--- src/rtl/clock_ctrl_pkg.sv ---
// clock_ctrl_pkg: shared mode/key constants for the SAP-1 clock controller
package clock_ctrl_pkg;
  localparam logic [1:0] MODE_MANUAL = 2'd0;
  localparam logic [1:0] MODE_AUTO   = 2'd1;
  localparam logic [1:0] MODE_FAST   = 2'd2;
  localparam int KEY_STEP = 0;
  localparam int KEY_SLOW = 1;
  localparam int KEY_FAST = 2;
  localparam int KEY_CLR  = 3;
  function automatic logic [1:0] norm_mode(input logic [1:0] m);
    return (m == 2'd3) ? MODE_MANUAL : m;
  endfunction
endpackage

--- src/rtl/key_debouncer.sv ---
// key_debouncer: 2-flop synchroniser, stable-sample debouncer and press-edge pulse for one active-low key
module key_debouncer #(
  parameter int DEBOUNCE_CYCLES = 1_000_000
) (
  input  logic clk,
  input  logic clr,
  input  logic key_n_i,
  output logic pressed_o,
  output logic press_o
);
  localparam int CW = $clog2(DEBOUNCE_CYCLES + 1);
  logic [1:0]    sync_q;
  logic [CW-1:0] cnt_q;
  logic          level_q;
  logic          press_q;
  // level flips only after DEBOUNCE_CYCLES consecutive samples disagreeing with it
  always_ff @(posedge clk or negedge clr)
    if (!clr) begin
      sync_q  <= 2'b11;
      cnt_q   <= '0;
      level_q <= 1'b1;
      press_q <= 1'b0;
    end else begin
      sync_q  <= {sync_q[0], key_n_i};
      press_q <= 1'b0;
      if (sync_q[1] == level_q) cnt_q <= '0;
      else if (cnt_q == CW'(DEBOUNCE_CYCLES - 1)) begin
        cnt_q   <= '0;
        level_q <= sync_q[1];
        press_q <= ~sync_q[1];
      end else cnt_q <= cnt_q + CW'(1);
    end
  assign pressed_o = ~level_q;
  assign press_o   = press_q;
endmodule

--- src/rtl/clock_controller.sv ---
// clock_controller: SAP-1 clock-enable, speed, halt and clear controller
module clock_controller import clock_ctrl_pkg::*; #(
  parameter  int CLK_HZ          = 50_000_000,
  parameter  int BASE_TICK_HZ    = 10,
  parameter  int NUM_SPEEDS      = 4,
  parameter  int DEBOUNCE_CYCLES = 1_000_000,
  localparam int SPD_W           = (NUM_SPEEDS > 1) ? $clog2(NUM_SPEEDS) : 1
) (
  input  logic             clk,
  input  logic             clr,
  input  logic [1:0]       mode,
  input  logic             ie_n,
  input  logic [3:0]       key_n,
  input  logic             halt,
  output logic             clk_en,
  output logic             clk_level,
  output logic             clr_out,
  output logic [SPD_W-1:0] speed,
  output logic             halted
);
  localparam int TICK_DIV = CLK_HZ / BASE_TICK_HZ;
  localparam int PW       = $clog2(TICK_DIV + 1);
  logic [3:0]       pressed, press;
  logic [1:0]       mode_n, mode_q, mode_d;
  logic [PW-1:0]    presc_q, presc_d;
  logic [SPD_W-1:0] per_q, per_d, speed_q, speed_d;
  logic             halted_q, halted_d, en_q, en_d, lvl_q, lvl_d, clr_out_q, clr_out_d;
  logic             chg, clear, idle, tick, fire, up, dn, want;
  logic             unused_keys;
  for (genvar k = 0; k < 4; k++) begin : g_key
    key_debouncer #(.DEBOUNCE_CYCLES(DEBOUNCE_CYCLES)) u_db (
      .clk      (clk),
      .clr      (clr),
      .key_n_i  (key_n[k] | ie_n),
      .pressed_o(pressed[k]),
      .press_o  (press[k])
    );
  end
  assign unused_keys = ^{press[KEY_CLR], pressed[KEY_FAST:KEY_STEP]};
  // next state: clear dominates, then mode change restarts the auto counters, halt gates clk_en
  always_comb begin
    mode_n    = norm_mode(mode);
    mode_d    = mode_n;
    chg       = mode_n != mode_q;
    clear     = pressed[KEY_CLR];
    idle      = mode_n != MODE_AUTO || chg || clear;
    tick      = presc_q == PW'(TICK_DIV - 1);
    fire      = tick && per_q >= speed_q;
    presc_d   = (idle || tick) ? '0 : presc_q + PW'(1);
    per_d     = (idle || fire) ? '0 : tick ? per_q + SPD_W'(1) : per_q;
    up        = press[KEY_SLOW] && !press[KEY_FAST] && speed_q != SPD_W'(NUM_SPEEDS - 1);
    dn        = press[KEY_FAST] && !press[KEY_SLOW] && speed_q != '0;
    speed_d   = clear ? '0 : up ? speed_q + SPD_W'(1) : dn ? speed_q - SPD_W'(1) : speed_q;
    halted_d  = !clear && (halted_q || halt);
    want      = (mode_n == MODE_FAST) ? 1'b1 : (mode_n == MODE_AUTO) ? fire : press[KEY_STEP];
    en_d      = want && !chg && !clear && !halted_q && !halt;
    lvl_d     = !clear && (lvl_q ^ en_d);
    clr_out_d = !clear;
  end
  // state and output registers
  always_ff @(posedge clk or negedge clr)
    if (!clr) begin
      mode_q    <= MODE_MANUAL;
      presc_q   <= '0;
      per_q     <= '0;
      speed_q   <= '0;
      halted_q  <= 1'b0;
      en_q      <= 1'b0;
      lvl_q     <= 1'b0;
      clr_out_q <= 1'b0;
    end else begin
      mode_q    <= mode_d;
      presc_q   <= presc_d;
      per_q     <= per_d;
      speed_q   <= speed_d;
      halted_q  <= halted_d;
      en_q      <= en_d;
      lvl_q     <= lvl_d;
      clr_out_q <= clr_out_d;
    end
  assign clk_en    = en_q;
  assign clk_level = lvl_q;
  assign clr_out   = clr_out_q;
  assign speed     = speed_q;
  assign halted    = halted_q;
endmodule
--- config.mk ---
export PLATFORM = asap7
export DESIGN_NAME = clock_controller
export DESIGN_NICKNAME = d
export VERILOG_FILES = /design/src/rtl/clock_ctrl_pkg.sv /design/src/rtl/key_debouncer.sv /design/src/rtl/clock_controller.sv
export SDC_FILE = /design/constraint.sdc
export NUM_CORES = 1
export LEC_CHECK = 0
export ABC_CLOCK_PERIOD_IN_PS = 510
export BUFFER_PORTS_ARGS = -buffer_cell BUFx2_ASAP7_75t_R
export CORE_MARGIN = 1
export CORE_UTILIZATION = 30
export CORNER = BC
export DETAILED_ROUTE_END_ITERATION = 16
export REMOVE_ABC_BUFFERS = 1
export SYNTH_ARGS = -nofsm -noshare
export SYNTH_HDL_FRONTEND = slang
export SYNTH_SLANG_ARGS = --single-unit
export TNS_END_PERCENT = 5
--- constraint.sdc ---
# times in ps, capacitances in fF
create_clock -name clk -period 510 [get_ports clk]
set_input_delay 102 -clock clk [delete_from_list [all_inputs] [get_ports clk]]
set_output_delay 102 -clock clk [all_outputs]
set_load 5 [all_outputs]
==> After elaboration in Yosys (flattened, before gate mapping) <==
Cells that the tools add are included.
{ "totals": {"elab_cells": 111, "out_inout_bits": 6, "ff_bits": 128, "input_bits": 10} }
{ "classes": {"add_sub_neg": 8, "n_reduce_logical": 27, "bitwise": 13, "magnitude_cmp": 1, "eq_ne": 16, "mux": 23} }
{ "op_table": {"columns": ["operator", "n"], "rows": [
  ["$mux 20", 8],
  ["$add 20x1->20 const B", 4],
  ["$eq 20x20->1 const B", 4],
  ["$add 23x1->23 const B", 1],
  ["$eq 23x23->1 const B", 1],
  ["$mux 23", 1],
  ["$mux 2", 6],
  ["$logic_and 1x1->1", 11],
  ["$mux 1", 8],
  ["$not 1->1", 8],
  ["$reduce_and 2->1", 4],
  ["$logic_not 1->1", 5],
  ["$logic_or 1x1->1", 5],
  ["$add 2x1->2 const B", 2],
  ["$eq 1x1->1", 4],
  ["$eq 2x2->1 const B", 2],
  ["$or 1x1->1", 4],
  ["$reduce_bool 2->1", 2],
  ["$ne 3x3->1 const B", 1],
  ["$eq 2x1->1 const B", 1],
  ["$ge 2x2->1", 1],
  ["$ne 2x1->1 const B", 1],
  ["$ne 2x2->1", 1],
  ["$ne 2x2->1 const B", 1],
  ["other kinds (2)", 2]
]} }

==> Depth between registers and ports, before layout <==
Gate-level depths: netlist of the first run.
{ "depth": {"ltp_word": 11, "depth_mapped": 7, "mapped_depth_nobuf": 5} }

==> By module <==
A second synthesis of the first run with hierarchy kept.
{ "unflattened": {"cells_unflattened": 613, "area_unflattened_um2": 94.362} }
{ "modules_own_cells": {"columns": ["mod", "area_each_um2", "seq_area_each_um2", "instances", "cells_each"], "rows": [
  ["key_debouncer", 17.321, 9.098, 4, 111],
  ["clock_controller", 25.078, 12.510, 1, 169]
]} }

==> Least setup slack after synthesis of the first run <==
Ideal clock, no wire load.
{ "synth_path": {"kind": "input -> register", "from": "in mode[0]", "to": "reg presc_q[14]", "path_slack_ps": 263.6, "n_path_buf": 1, "t_arrival_ps": 231.5, "t_required_ps": 495.1, "setup_ps": 14.9, "path_stages": 6, "cell_sequence": "XNOR2x2 AND3x1 OA31x2 OA211x2 BUFx2 AND3x1"} }
{ "synth_between": {"elab_chain_cells": 7, "word_cells_on_any_way": 8, "classes_between": "3 x eq/ne; 2 x mux; 3 x reduce/logical"} }
{ "synth_rtl": {"columns": ["element", "line", "source"], "rows": [
  ["start, declared", "clock_controller.sv:11", "input logic [1:0] mode,"],
  ["$eq 2x2->1", "clock_ctrl_pkg.sv:11", "return (m == 2'd3) ? MODE_MANUAL : m;"],
  ["$mux 2 *", "clock_ctrl_pkg.sv:11", null],
  ["$ne 2x1->1 or $ne 2x2->1 (tied branches)", "clock_controller.sv:46, clock_controller.sv:44", null],
  ["$logic_or 1x1->1 * (2 in series)", "clock_controller.sv:46", "idle = mode_n != MODE_AUTO || chg || clear;"],
  ["$logic_or 1x1->1 *", "clock_controller.sv:49", "presc_d = (idle || tick) ? '0 : presc_q + PW'(1);"],
  ["$mux 23 *", "clock_controller.sv:49", null],
  ["via presc_d[14]", "clock_controller.sv:25", "logic [PW-1:0] presc_q, presc_d;"],
  ["end signal, assigned", "clock_controller.sv:73", "presc_q <= presc_d;"],
  ["end, declared", "clock_controller.sv:25", null]
]} }
The timed path passes the listed nets; every way through them passes the cells marked *.
A chain may end at the register's enable or synchronous reset.

==> Final worst setup path of the first run <==
{ "layout_path": {"from": "reg g_key[1].u_db.cnt_q[0]", "to": "reg g_key[1].u_db.cnt_q[17]"} }
{ "layout_between": {"elab_chain_cells": 3, "word_cells_on_any_way": 4, "classes_between": "1 x add/sub; 1 x eq/ne; 2 x mux"} }
{ "layout_rtl": {"columns": ["element", "line", "source"], "rows": [
  ["start, declared", "key_debouncer.sv:13", "logic [CW-1:0] cnt_q;"],
  ["start signal, assigned", "key_debouncer.sv:31", "end else cnt_q <= cnt_q + CW'(1);"],
  ["$add 20x1->20 or $eq 20x20->1 (tied branches)", "key_debouncer.sv:31, key_debouncer.sv:27", null],
  ["$mux 20 *", "key_debouncer.sv:27", "else if (cnt_q == CW'(DEBOUNCE_CYCLES - 1)) begin"],
  ["$mux 20 *", "key_debouncer.sv:26", "if (sync_q[1] == level_q) cnt_q <= '0;"]
]} }
Mark *: on every way between the ends. The rest lies on a longest branch, timed or not.

==> results of run 1 <==
## kinds of logic (layout without fill, tap and decap cells)
kind of cell / Yosys count / in the layout / share of synthesized area
compound gates: 58 / 58 / 0.0751
xor+xnor: 33 / 33 / 0.0583
buf+inv: 58 / 92 / 0.0336
flops: 128 / 128 / 0.533
other cells: 1 / 128 / 0.000480
simple gates: 297 / 297 / 0.300
## critical path, cell delays in order, from the launching register on
cell	delay, ps
DFFASRHQNx1	54
OR5x1	55
OR5x1	51
OR4x1	51
OAI21x1	14
OA211x2	21
## flip-flops by register name, summed over array words and instances, names as in the netlist, 2 cells and up
signal and flops:
g_key.u_db.press_o 3, per_q 2, mode_q 2, g_key.u_db.cnt_q 80, g_key.u_db.level_q 4, presc_q 23, speed 2, g_key.u_db.sync_q 8
## cell type report
type | count | area, um2
Timing Repair Buffer | 16 | 1.25
Fill cell | 1424 | 195
Inverter | 44 | 1.92
Clock inverter | 13 | 1.46
Tie cell | 128 | 5.60
Tap cell | 128 | 3.73
Multi-Input combinational cell | 388 | 39.5
Sequential cell | 128 | 48.5
Clock buffer | 19 | 3.62
## per-stage QoR
step | std cells | total power [mW]
3_3_place_gp | 832 | 0.349
3_5_place_dp | 832 | 0.349
2_1_floorplan | 688 | 0.333
5_1_grt | 864 | 0.758
6_report | 864 | 0.733
4_1_cts | 864 | 0.740
## power by group
group | leakage (nW) | internal, mW | switching [mW]
clock | 4.37 | 0.214 | 0.176
sequential | 13.1 | 0.254 | 0.0213
combinational | 28.9 | 0.0336 | 0.0347
total | 46.4 | 0.501 | 0.232
## layout by cell type, fill, tap and decap left out, drive strengths merged
cell type / n
NOR2: 15
DFFASRHQN: 128
OR5: 16
NOR3: 2
AND4: 14
AO21: 6
OR2: 21
INV: 56
OAI21: 29
OA211: 8
AO31: 1
AND3: 72
AND2: 37
NAND2: 55
OA21: 9
BUF: 35
AND5: 5
OA31: 2
OR3: 39
XNOR2: 12
NAND3: 1
AOI21: 2
TIEHI: 128
OR4: 20
CKINVDC: 1
XOR2: 21
AOI211: 1
## worst max-delay path by stage
stage | to | slack [ps] | cells after the start
after floorplan | presc_q[13] | 260 | 5
after global placement | presc_q[21] | 226 | 6
after detailed placement | presc_q[21] | 224 | 6
after CTS | speed[1] | 246 | 2
after global routing | g_key[1].u_db.cnt_q[17] | 241 | 5
final | g_key[1].u_db.cnt_q[17] | 248 | 5
## metal layers
| metal | vias to the layer above | GRT usage | routed length [um] |
|---|---|---|---|
| M7 | - | 0 | 0 |
| M6 | 0 | 0 | 0 |
| M5 | 0 | 0.0103 | 15 |
| M4 | 15 | 0.0173 | 74 |
| M3 | 157 | 0.0836 | 649 |
| M2 | 3251 | 0.118 | 648 |
| M1 | 2158 | - | - |
==> metrics.md, run 1 <==
| Metric | Value |
|---|---|
| Cell Area, Synth | `~90 um2` |
| CTS tree | `done` |
| Peak VDD IR | `2480 uV` |
| R2r setup slk | `248 ps` |
| Arrival time worst endpoint | `approximately 310 ps` |
| Final critical-path setup slack | `248 ps` |
| Min-delay src | `g_key[3].u_db.sync_q[0]` |
| Synth area leaders | `DFFASRHQNx1 (53%), AND3x1 (6.8%), NAND2x1 (5.3%)` |
| Final ANT Viol Nets | `0` |
| Max-slew headroom | `0.411` |
| DIE AREA | `377 um2` |
| Hold EP | `g_key[3].u_db.sync_q[1]` |
| Cells on Worst Hold Path | `1` |
| DP Wirelength | `929 um` |
| RR Endpoint | `g_key[1].u_db.cnt_q[17]` |
| Top cell type by total area after synthesis | `DFFASRHQNx1` |
| CP Capture Type | `register` |
| Syn Inst Count | `roughly 580` |
| Final Max Tran Viols | `0` |
| I/O pin count | `16` |
| Cell area after layout | `106 um2` |
| Via count | `5581` |
| Post_cts resized | `0` |
| Final Hold Fails | `0` |
| Clock sinks | `128` |
| Tightest Pin Transition | `~190 ps` |
| Most frequent cell after synthesis | `DFFASRHQNx1` |
| Crit path launch type | `register` |
| PD cells | `6950 nW/um2` |
| Post-CTS setup buffers | `0` |
| Rows | `64` |
| Die Ht | `19.4 um` |
| Clock buffer depth | `2` |
| Skew-Pair Late Insertion Delay | `64 ps` |
| Crit Reg-Reg Startpoint | `g_key[1].u_db.cnt_q[0]` |
| Yosys cell types | `30` |
| Area grow syn2layout | `15.9%` |
| Dpl ws | `224 ps` |
| Critical path required time | `between 500 and 600 ps` |
| Vias per Instance | `~6.5` |
| Drt first pass iters | `4` |
| Fin crit period | `262 ps` |
| Top FF cell, synth | `DFFASRHQNx1` |
| Total GRT Usage | `0.0466` |
| Final net count | `733` |
| Fmax | `3.82 GHz` |
| MaxCap Viol Count | `0` |
| I/O Buffers | `15` |
| Setup TNS | `0 ps` |
| Top cells by count, synth | `DFFASRHQNx1 (128), AND3x1 (71), NAND2x1 (55), INVx1 (44), OR3x1 (39)` |
| GP Congestion | `between 0.5 and 0.6` |
| Cts bufs inserted | `17` |
| DR DRC count | `0` |
| WL/cell | `between 1.5 and 2 um` |
| Worst-path fanout max | `8` |
| Chip Width | `19.4 um` |
| Antenna cell count | `0` |
| Total of warnings raised by yosys | `1` |
| Core ar. | `about 300 um2` |
| Worst hold path type | `reg2reg` |
| CP Class | `reg2reg` |
| Initial core utilization | `0.303` |
| Post-route clock period utilization | `0.513` |
| Share of cells above drive strength 1 | `0.216` |
| Status | `complete, no violations` |
| Final core occ | `0.351` |
| Final setup fails | `0` |
| Clock Skew | `5.53 ps` |
| Pleak | `46.4 nW` |
| Unrepaired setup endpoints after global routing | `no` |
| Grt ovf | `0` |
| DRT iter0 DRCs | `213` |
| CP startpoint | `g_key[1].u_db.cnt_q[0]` |
| Min Hold Slack | `roughly 29 ps` |
| Reg2Reg Depth | `5` |
| Sequential fraction of the synthesis area | `0.533` |
| Async SR Flop Fraction | `1.00` |
| First-pass GRT wire length | `2.37 mm` |
| H-tree Lvls | `4` |
| Clock slew at the register clock pins of the worst setup and hold paths | `roughly 12 ps` |
| Total wire length | `1.39 mm` |
| Number of global-route vias before repair | `5099` |
| CTS Hold Bufs | `0` |
| Seq cells post-synth | `128` |
| Clock root cell | `BUFx4` |
| Largest net degree at the start of global routing | `113` |
| Post-DP Area | `101 um2` |
| Mean Syn Cell Area | `0.158 um2` |
| Post-synth top area share | `0.533` |
No activity file was read; power rests on OpenSTA's default activity.
==> run 2: changes to the inputs <==
--- a/config.mk
+++ b/config.mk
@@ -5,7 +5,8 @@
 export SDC_FILE = /design/constraint.sdc
 export NUM_CORES = 1
 export LEC_CHECK = 0
-export ABC_CLOCK_PERIOD_IN_PS = 510
+export ABC_AREA = 1
+export ABC_CLOCK_PERIOD_IN_PS = 210
 export BUFFER_PORTS_ARGS = -buffer_cell BUFx2_ASAP7_75t_R
 export CORE_MARGIN = 1
 export CORE_UTILIZATION = 30
==> constraint.sdc (replaced) <==
# times in ps, capacitances in fF
create_clock -name clk -period 210 [get_ports clk]
set_input_delay 42 -clock clk [delete_from_list [all_inputs] [get_ports clk]]
set_output_delay 42 -clock clk [all_outputs]
set_load 5 [all_outputs]
==> run 2 against run 1 <==
Worst setup slack worse by 240 ps. Highest routed layer unchanged. Sequential power is 120% higher. Via count grew 16%. Routed wire length rose by 20%. Clock skew decreased by 1.2 ps. Synthesized area increased by 14%. Non-clock buffer count is 55 higher. Hold slack worse by 19 ps. Sequential share of layout area is 6.6 points lower.
==> metrics.md, run 2 <==
| Metric | Value |
|---|---|
| Total wire length | `1.67 mm (was 1.39 mm)` |
| Cell area after layout | `123 um2 (was 106 um2)` |
| Setup TNS | `0 ps (unchanged)` |
| Final critical-path setup slack | `5.56 ps (was 248 ps)` |
| Crit path launch type | `register (unchanged)` |
| Clock sinks | `128 (unchanged)` |
| Crit Reg-Reg Startpoint | `presc_q[2] (was g_key[1].u_db.cnt_q[0])` |
| Arrival time worst endpoint | `250 ps (was 309 ps)` |
| Syn Inst Count | `740 (was 575)` |
| Tightest Pin Transition | `61.6 ps (was 189 ps)` |
| GP Congestion | `0.535 (was 0.533)` |
| Fmax | `4.89 GHz (was 3.82 GHz)` |
| Dpl ws | `4.64 ps (was 224 ps)` |
| Pleak | `61.0 nW (was 46.4 nW)` |
| Final Max Tran Viols | `0 (unchanged)` |
| Min-delay src | `ie_n (was g_key[3].u_db.sync_q[0])` |
| Most frequent cells in the layout | `DFFASRHQNx1 (128), TIEHIx1 (128), INVx1 (115) (was DFFASRHQNx1 (128), TIEHIx1 (128), AND3x1 (71))` |
| Share of cells above drive strength 1 | `0.237 (was 0.216)` |
| Most frequent cell after synthesis | `DFFASRHQNx1 (unchanged)` |
| PD cells | `14200 nW/um2 (was 6950 nW/um2)` |
| Final setup fails | `0 (unchanged)` |
| Status | `complete, no violations (unchanged)` |
| Max-slew headroom | `0.808 (was 0.411)` |
| Number of global-route vias before repair | `6137 (was 5099)` |
| DP Wirelength | `1.24 mm (was 929 um)` |
| Post-route clock period utilization | `0.974 (was 0.513)` |
| Mean Syn Cell Area | `0.140 um2 (was 0.158 um2)` |
| Rows | `68 (was 64)` |
| Top FF cell, synth | `DFFASRHQNx1 (unchanged)` |
| Seq cells post-synth | `128 (unchanged)` |
| Top Registers | `g_key.u_db.cnt_q x80, presc_q x23, g_key.u_db.sync_q x8 (unchanged)` |
| Final Hold Fails | `0 (unchanged)` |
| Antenna cell count | `0 (unchanged)` |
| Clock root cell | `BUFx4 (unchanged)` |
| Post-synth top area share | `0.467 (was 0.533)` |
| DR DRC count | `0 (unchanged)` |
| Reg2Reg Depth | `9 (was 5)` |
| Top reg by flops | `g_key.u_db.cnt_q (unchanged)` |
| WL/cell | `1.53 um (was 1.61 um)` |
| Grt ovf | `0 (unchanged)` |
| Skew-Pair Late Insertion Delay | `62 ps (was 64 ps)` |
| Top cell type by total area after synthesis | `DFFASRHQNx1 (unchanged)` |
| Total of warnings raised by yosys | `1 (unchanged)` |
| Vias per Instance | `5.94 (was 6.46)` |
| Clock Skew | `4.33 ps (was 5.53 ps)` |
| Clock buffer depth | `2 (unchanged)` |
| Unrepaired setup endpoints after global routing | `yes (was no)` |
| Via count | `6478 (was 5581)` |
| Cells on Worst Hold Path | `3 (was 1)` |
| Synth area leaders | `DFFASRHQNx1 (47%), NAND2x1 (8.3%), NOR2x1 (7.1%) (was DFFASRHQNx1 (53%), AND3x1 (6.8%), NAND2x1 (5.3%))` |
| Core ar. | `341 um2 (was 300 um2)` |
| Final ANT Viol Nets | `0 (unchanged)` |
| Area grow syn2layout | `18.6% (was 15.9%)` |
| Sequential fraction of the synthesis area | `0.467 (was 0.533)` |
| Async SR Flop Fraction | `1.00 (unchanged)` |
| Yosys cell types | `40 (was 30)` |
| Peak VDD IR | `6690 uV (was 2480 uV)` |
| Drt first pass iters | `4 (unchanged)` |
| Largest net degree at the start of global routing | `27 (was 113)` |
| Cell Area, Synth | `104 um2 (was 91.1 um2)` |
| Die Ht | `20.6 um (was 19.4 um)` |
| I/O Buffers | `15 (unchanged)` |
| CP Capture Type | `register (unchanged)` |
| Hold EP | `g_key[0].u_db.sync_q[0] (was g_key[3].u_db.sync_q[1])` |
| Post-DP Area | `117 um2 (was 101 um2)` |
| Initial core utilization | `0.305 (was 0.303)` |
| RR Endpoint | `presc_q[22] (was g_key[1].u_db.cnt_q[17])` |
| Total GRT Usage | `0.0503 (was 0.0466)` |
| Clock slew at the register clock pins of the worst setup and hold paths | `11 ps (was 12 ps)` |
| Chip Width | `20.6 um (was 19.4 um)` |
| MaxCap Viol Count | `0 (unchanged)` |
| Final net count | `954 (was 733)` |
| R2r setup slk | `6 ps (was 248 ps)` |
| Worst-path fanout max | `5 (was 8)` |
| Min Hold Slack | `9.39 ps (was 28.7 ps)` |
| Layout fillers | `1678 (was 1424)` |
| CP Class | `reg2reg (unchanged)` |
| Critical path required time | `255 ps (was 557 ps)` |
| DIE AREA | `425 um2 (was 377 um2)` |
| Largest register FFs | `80 (unchanged)` |
| Top cells by count, synth | `DFFASRHQNx1 (128), INVx1 (116), NAND2x1 (99), NOR2x1 (84), AND3x1 (63) (was DFFASRHQNx1 (128), AND3x1 (71), NAND2x1 (55), INVx1 (44), OR3x1 (39))` |
| DRT iter0 DRCs | `121 (was 213)` |
| I/O pin count | `16 (unchanged)` |
| Fin crit period | `204 ps (was 262 ps)` |
| First-pass GRT wire length | `2.83 mm (was 2.37 mm)` |
| H-tree Lvls | `4 (unchanged)` |
| Cts bufs inserted | `17 (unchanged)` |
| CTS tree | `done (unchanged)` |
| Worst hold path type | `in2reg (was reg2reg)` |
==> run 2: per-layer routing <==
layer  vias to the layer above  GRT usage  routed length, um  share of wire
M1                        2608          -                  -              -
M2                        3679      0.123                742           0.45
M3                         170     0.0984                822           0.49
M4                          21     0.0128                 78          0.047
M5                           0     0.0111                 21          0.013
M6                           0          0                  0              0
M7                           -          0                  0              0
==> run 2: worst max-delay path by stage <==
stage / to / cells after the start / slack, ps / from
after detailed placement: presc_q[22] / 9 / 5 / presc_q[0]
after CTS: presc_q[22] / 9 / 3 / presc_q[0]
after global routing: presc_q[22] / 9 / -2 / presc_q[2]
final: presc_q[22] / 9 / 6 / presc_q[2]
after global placement: presc_q[22] / 9 / 7 / presc_q[0]
after floorplan: presc_q[6] / 7 / -12 / g_key[3].u_db.level_q
==> run 2: through the flow <==
step	utilization	std cells	total power, mW
6_report	0.361	1091	1.76
5_1_grt	0.361	1091	1.81
2_1_floorplan	-	854	0.741
4_1_cts	0.360	1088	1.77
3_5_place_dp	0.343	1044	0.788
3_3_place_gp	0.343	1044	0.786
==> run 2: logic make-up after synthesis <==
family,share of synthesized area
AO/OA/AOI/OAI,0.0889
other,0.000421
flip-flops,0.467
XOR/XNOR,0.0278
buffers and inverters,0.0663
adder cells (fa/ha/maj),0.00126
AND/OR/NAND/NOR,0.349
==> run 2: final cells by class <==
type / count / area (um2) / area share
Tap cell: 136 / 3.97 / 0.0322
Multi-Input combinational cell: 475 / 48.6 / 0.394
Tie cell: 128 / 5.60 / 0.0454
Clock inverter: 7 / 0.612 / 0.00497
Inverter: 123 / 5.57 / 0.0452
Clock buffer: 23 / 4.33 / 0.0351
Sequential cell: 128 / 48.5 / 0.394
Timing Repair Buffer: 71 / 6.11 / 0.0496
==> run 2: timing repair <==
item,in CTS,in global routing
pin swaps,0,4
hold buffers,13,0
setup buffers,1,3
endpoints found under the hold margin,18,0
gates resized for setup,1,2
endpoints found under the setup margin,2,6
==> run 2: worst max-delay path: stages (launching register included) <==
cell         delay, ps
DFFASRHQNx1         44
NOR2x1              20
NAND2x2             18
NOR2x2              15
NAND2x2             19
NOR2x2              17
INVx3               10
NOR2x1              16
AND2x2              21
NOR3x1               7
==> run 2: power breakdown <==
group | switching (mW) | total, mW | internal [mW]
clock network | 0.388 | 0.975 | 0.586
registers | 0.0283 | 0.617 | 0.589
logic | 0.102 | 0.164 | 0.0617
total | 0.519 | 1.76 | 1.24
==> run 3: changes to the inputs <==
--- a/config.mk
+++ b/config.mk
@@ -15,5 +15,7 @@
 export REMOVE_ABC_BUFFERS = 1
 export SYNTH_ARGS = -nofsm -noshare
 export SYNTH_HDL_FRONTEND = slang
+export SYNTH_HIERARCHICAL = 1
+export SYNTH_MINIMUM_KEEP_SIZE = 0
 export SYNTH_SLANG_ARGS = --single-unit
 export TNS_END_PERCENT = 5
==> run 3 against run 2 <==
Flip-flop and latch count unchanged. Worst setup slack improved by 2.3 ps. Clock power increased by 0.4%. Utilization decreased by 0.99 points. Critical endpoint is now presc_q[11]. Largest cell class unchanged. Largest power group unchanged.
==> metrics.md, run 3 <==
| Metric | Value |
|---|---|
| Cell Count Post-Placement | `1186 (was 1044)` |
| Share of cells above drive strength 1 | `0.190 (was 0.237)` |
| Setup TNS | `0 ps (unchanged)` |
| Pleak | `66.5 nW (was 61.0 nW)` |
| Largest register FFs | `80 (unchanged)` |
| Initial core utilization | `0.303 (was 0.305)` |
| Status | `complete, no violations (unchanged)` |
| DIE AREA | `478 um2 (was 425 um2)` |
| Grt ovf | `0 (unchanged)` |
| Crit path launch type | `register (unchanged)` |
| Non-filler instance count after layout | `1234 (was 1091)` |
| Fmax | `4.95 GHz (was 4.89 GHz)` |
| Vias per Instance | `5.83 (was 5.94)` |
| GRT M3 Usage | `0.0985 (was 0.0984)` |
| Tightest Pin Transition | `101 ps (was 61.6 ps)` |
| Via count | `7196 (was 6478)` |
| Critical path required time | `257 ps (was 255 ps)` |
| MaxCap Viol Count | `0 (unchanged)` |
| Clock Skew | `4.08 ps (was 4.33 ps)` |
| H-tree Lvls | `4 (unchanged)` |
| Clock sinks | `128 (unchanged)` |
| First-pass GRT wire length | `3.16 mm (was 2.83 mm)` |
| Worst hold path type | `in2reg (unchanged)` |
| DP Wirelength | `1.44 mm (was 1.24 mm)` |
| DRT iter0 DRCs | `100 (was 121)` |
| Post-route clock period utilization | `0.963 (was 0.974)` |
| Cts bufs inserted | `17 (unchanged)` |
| Clock slew at the register clock pins of the worst setup and hold paths | `12 ps (was 11 ps)` |
| Mean Syn Cell Area | `0.135 um2 (was 0.140 um2)` |
| Chip Width | `21.9 um (was 20.6 um)` |
| Clock buffer depth | `2 (unchanged)` |
| Syn Inst Count | `878 (was 740)` |
| Most used routing layer | `M2 (unchanged)` |
| M2 Track Usage GR | `0.121 (was 0.123)` |
| Top Registers | `g_key.u_db/cnt_q x80, presc_q x23, g_key.u_db/sync_q x8 (was g_key.u_db.cnt_q x80, presc_q x23, g_key.u_db.sync_q x8)` |
| Final Max Tran Viols | `0 (unchanged)` |
| Final ANT Viol Nets | `0 (unchanged)` |
| Core ar. | `391 um2 (was 341 um2)` |
| Rows | `73 (was 68)` |
| Commonest non-fill, non-tap cell in the layout | `NOR2x1` |
| Clock root cell | `BUFx4 (unchanged)` |
| Arrival time worst endpoint | `249 ps (was 250 ps)` |
| Max-slew headroom | `0.684 (was 0.808)` |
| DR DRC count | `0 (unchanged)` |
| GRT M4 Usage | `0.0124 (was 0.0128)` |
| Most frequent cells in the layout | `NOR2x1 (155), NAND2x1 (146), INVx1 (145) (was DFFASRHQNx1 (128), TIEHIx1 (128), INVx1 (115))` |
| PD cells | `12900 nW/um2 (was 14200 nW/um2)` |
| Skew-Pair Late Insertion Delay | `62 ps (about the same)` |
| Largest net degree at the start of global routing | `35 (was 27)` |
| Total of warnings raised by yosys | `36 (was 1)` |
| Number of global-route vias before repair | `6803 (was 6137)` |
| GP Congestion | `0.533 (was 0.535)` |
| CP Capture Type | `register (unchanged)` |
| I/O pin count | `16 (unchanged)` |
| Die Ht | `21.9 um (was 20.6 um)` |
| Drt first pass iters | `4 (unchanged)` |
| Worst-path fanout max | `17 (was 5)` |
| Top reg by flops | `g_key.u_db/cnt_q (was g_key.u_db.cnt_q)` |
| CP Class | `reg2reg (unchanged)` |
| CTS tree | `done (unchanged)` |
| Area grow syn2layout | `16.0% (was 18.6%)` |
| Fin crit period | `202 ps (was 204 ps)` |
| Final net count | `1085 (was 954)` |
| Multi-input logic area | `61.9 um2 (was 48.6 um2)` |
| Layout fillers | `1878 (was 1678)` |
| Total wire length | `1.88 mm (was 1.67 mm)` |
| Final Hold Fails | `0 (unchanged)` |
| Peak VDD IR | `5800 uV (was 6690 uV)` |
| I/O Buffers | `15 (unchanged)` |
| Total GRT Usage | `0.0497 (was 0.0503)` |
| Cell Area, Synth | `118 um2 (was 104 um2)` |
| WL/cell | `1.52 um (was 1.53 um)` |
| Final setup fails | `0 (unchanged)` |
| Sequential cell area | `48.5 um2 (unchanged)` |
| Antenna cell count | `0 (unchanged)` |
| Unrepaired setup endpoints after global routing | `no (was yes)` |
run 3: cell count changes in the layout (fill, tap and decap cells not counted), moves of 7 or more:
cell	delta
OAI21x1	+18
AND2x2	-28
AND3x4	+7
AND4x1	-19
BUFx3	-8
NOR2x1	+72
NAND2x1	+47
NAND3x1	+16
AND3x1	-17
INVx1	+30
run 3: report_power, final:
part / switching (mW) / internal (mW)
combinational: 0.106 / 0.0573
sequential: 0.0383 / 0.589
clock: 0.417 / 0.562
run 3: per-layer routing:
metal / vias to the layer above / routed length, um
M2: 4008 / 823
M4: 21 / 99
M7: - / 0
M5: 0 / 22
M1: 2968 / -
M3: 199 / 933
M6: 0 / 0
run 3: area by class of cell:
cell class                 count  area share
tap                          146      0.0310
multi-input combinational    584       0.451
clock inverter                11     0.00711
inverter                     158      0.0528
clock buffer                  21      0.0293
sequential                   128       0.353
timing repair buffer          58      0.0346
tie                          128      0.0408
run 3: repair_timing:
| action | CTS | global route |
|---|---|---|
| resized for setup | 1 | 1 |
| endpoints found under the setup margin | 2 | 12 |
| hold buffers | 12 | 1 |
| hold endpoints to repair | 22 | 4 |
| setup buffers | 1 | 2 |
| pin swaps | 0 | 1 |
run 3: worst max-delay path, cell delays in order, from the launching register on:
cell	delay, ps
DFFASRHQNx1	51
NOR2x2	13
NAND2x2	21
NOR3x2	19
NAND2x2	15
NAND2x2	20
INVx8	19
AND3x4	23
run 3: final timing paths:
path | endpoint | from | slack [ps] | cells past startpoint
worst max-delay path | presc_q[11] | presc_q[0] | 8 | 7
worst min-delay path | mode_q[1] | mode[0] | 7 | 3
worst max register to register | presc_q[11] | presc_q[0] | 8 | 7
worst min register to register | g_key[0].u_db/sync_q[1] | g_key[0].u_db/sync_q[0] | 31 | 1
max in group asynchronous | g_key[3].u_db/cnt_q[0] | clr | 124 | 4
min in group asynchronous | g_key[0].u_db/cnt_q[17] | clr | 12 | 3
run 3: stage by stage:
step,util,hold slack (ps),cell area [um2],worst slack [ps],power [mW]
finish,0.351,7.39,137,7.81,1.77
global route,0.351,4.57,137,0.0436,1.83
CTS,0.351,0.998,137,4.39,1.79
detailed placement,0.336,31.6,131,9.31,0.798
global placement,0.336,31.0,131,11.2,0.797
floorplan,-,16.2,123,12.6,0.758
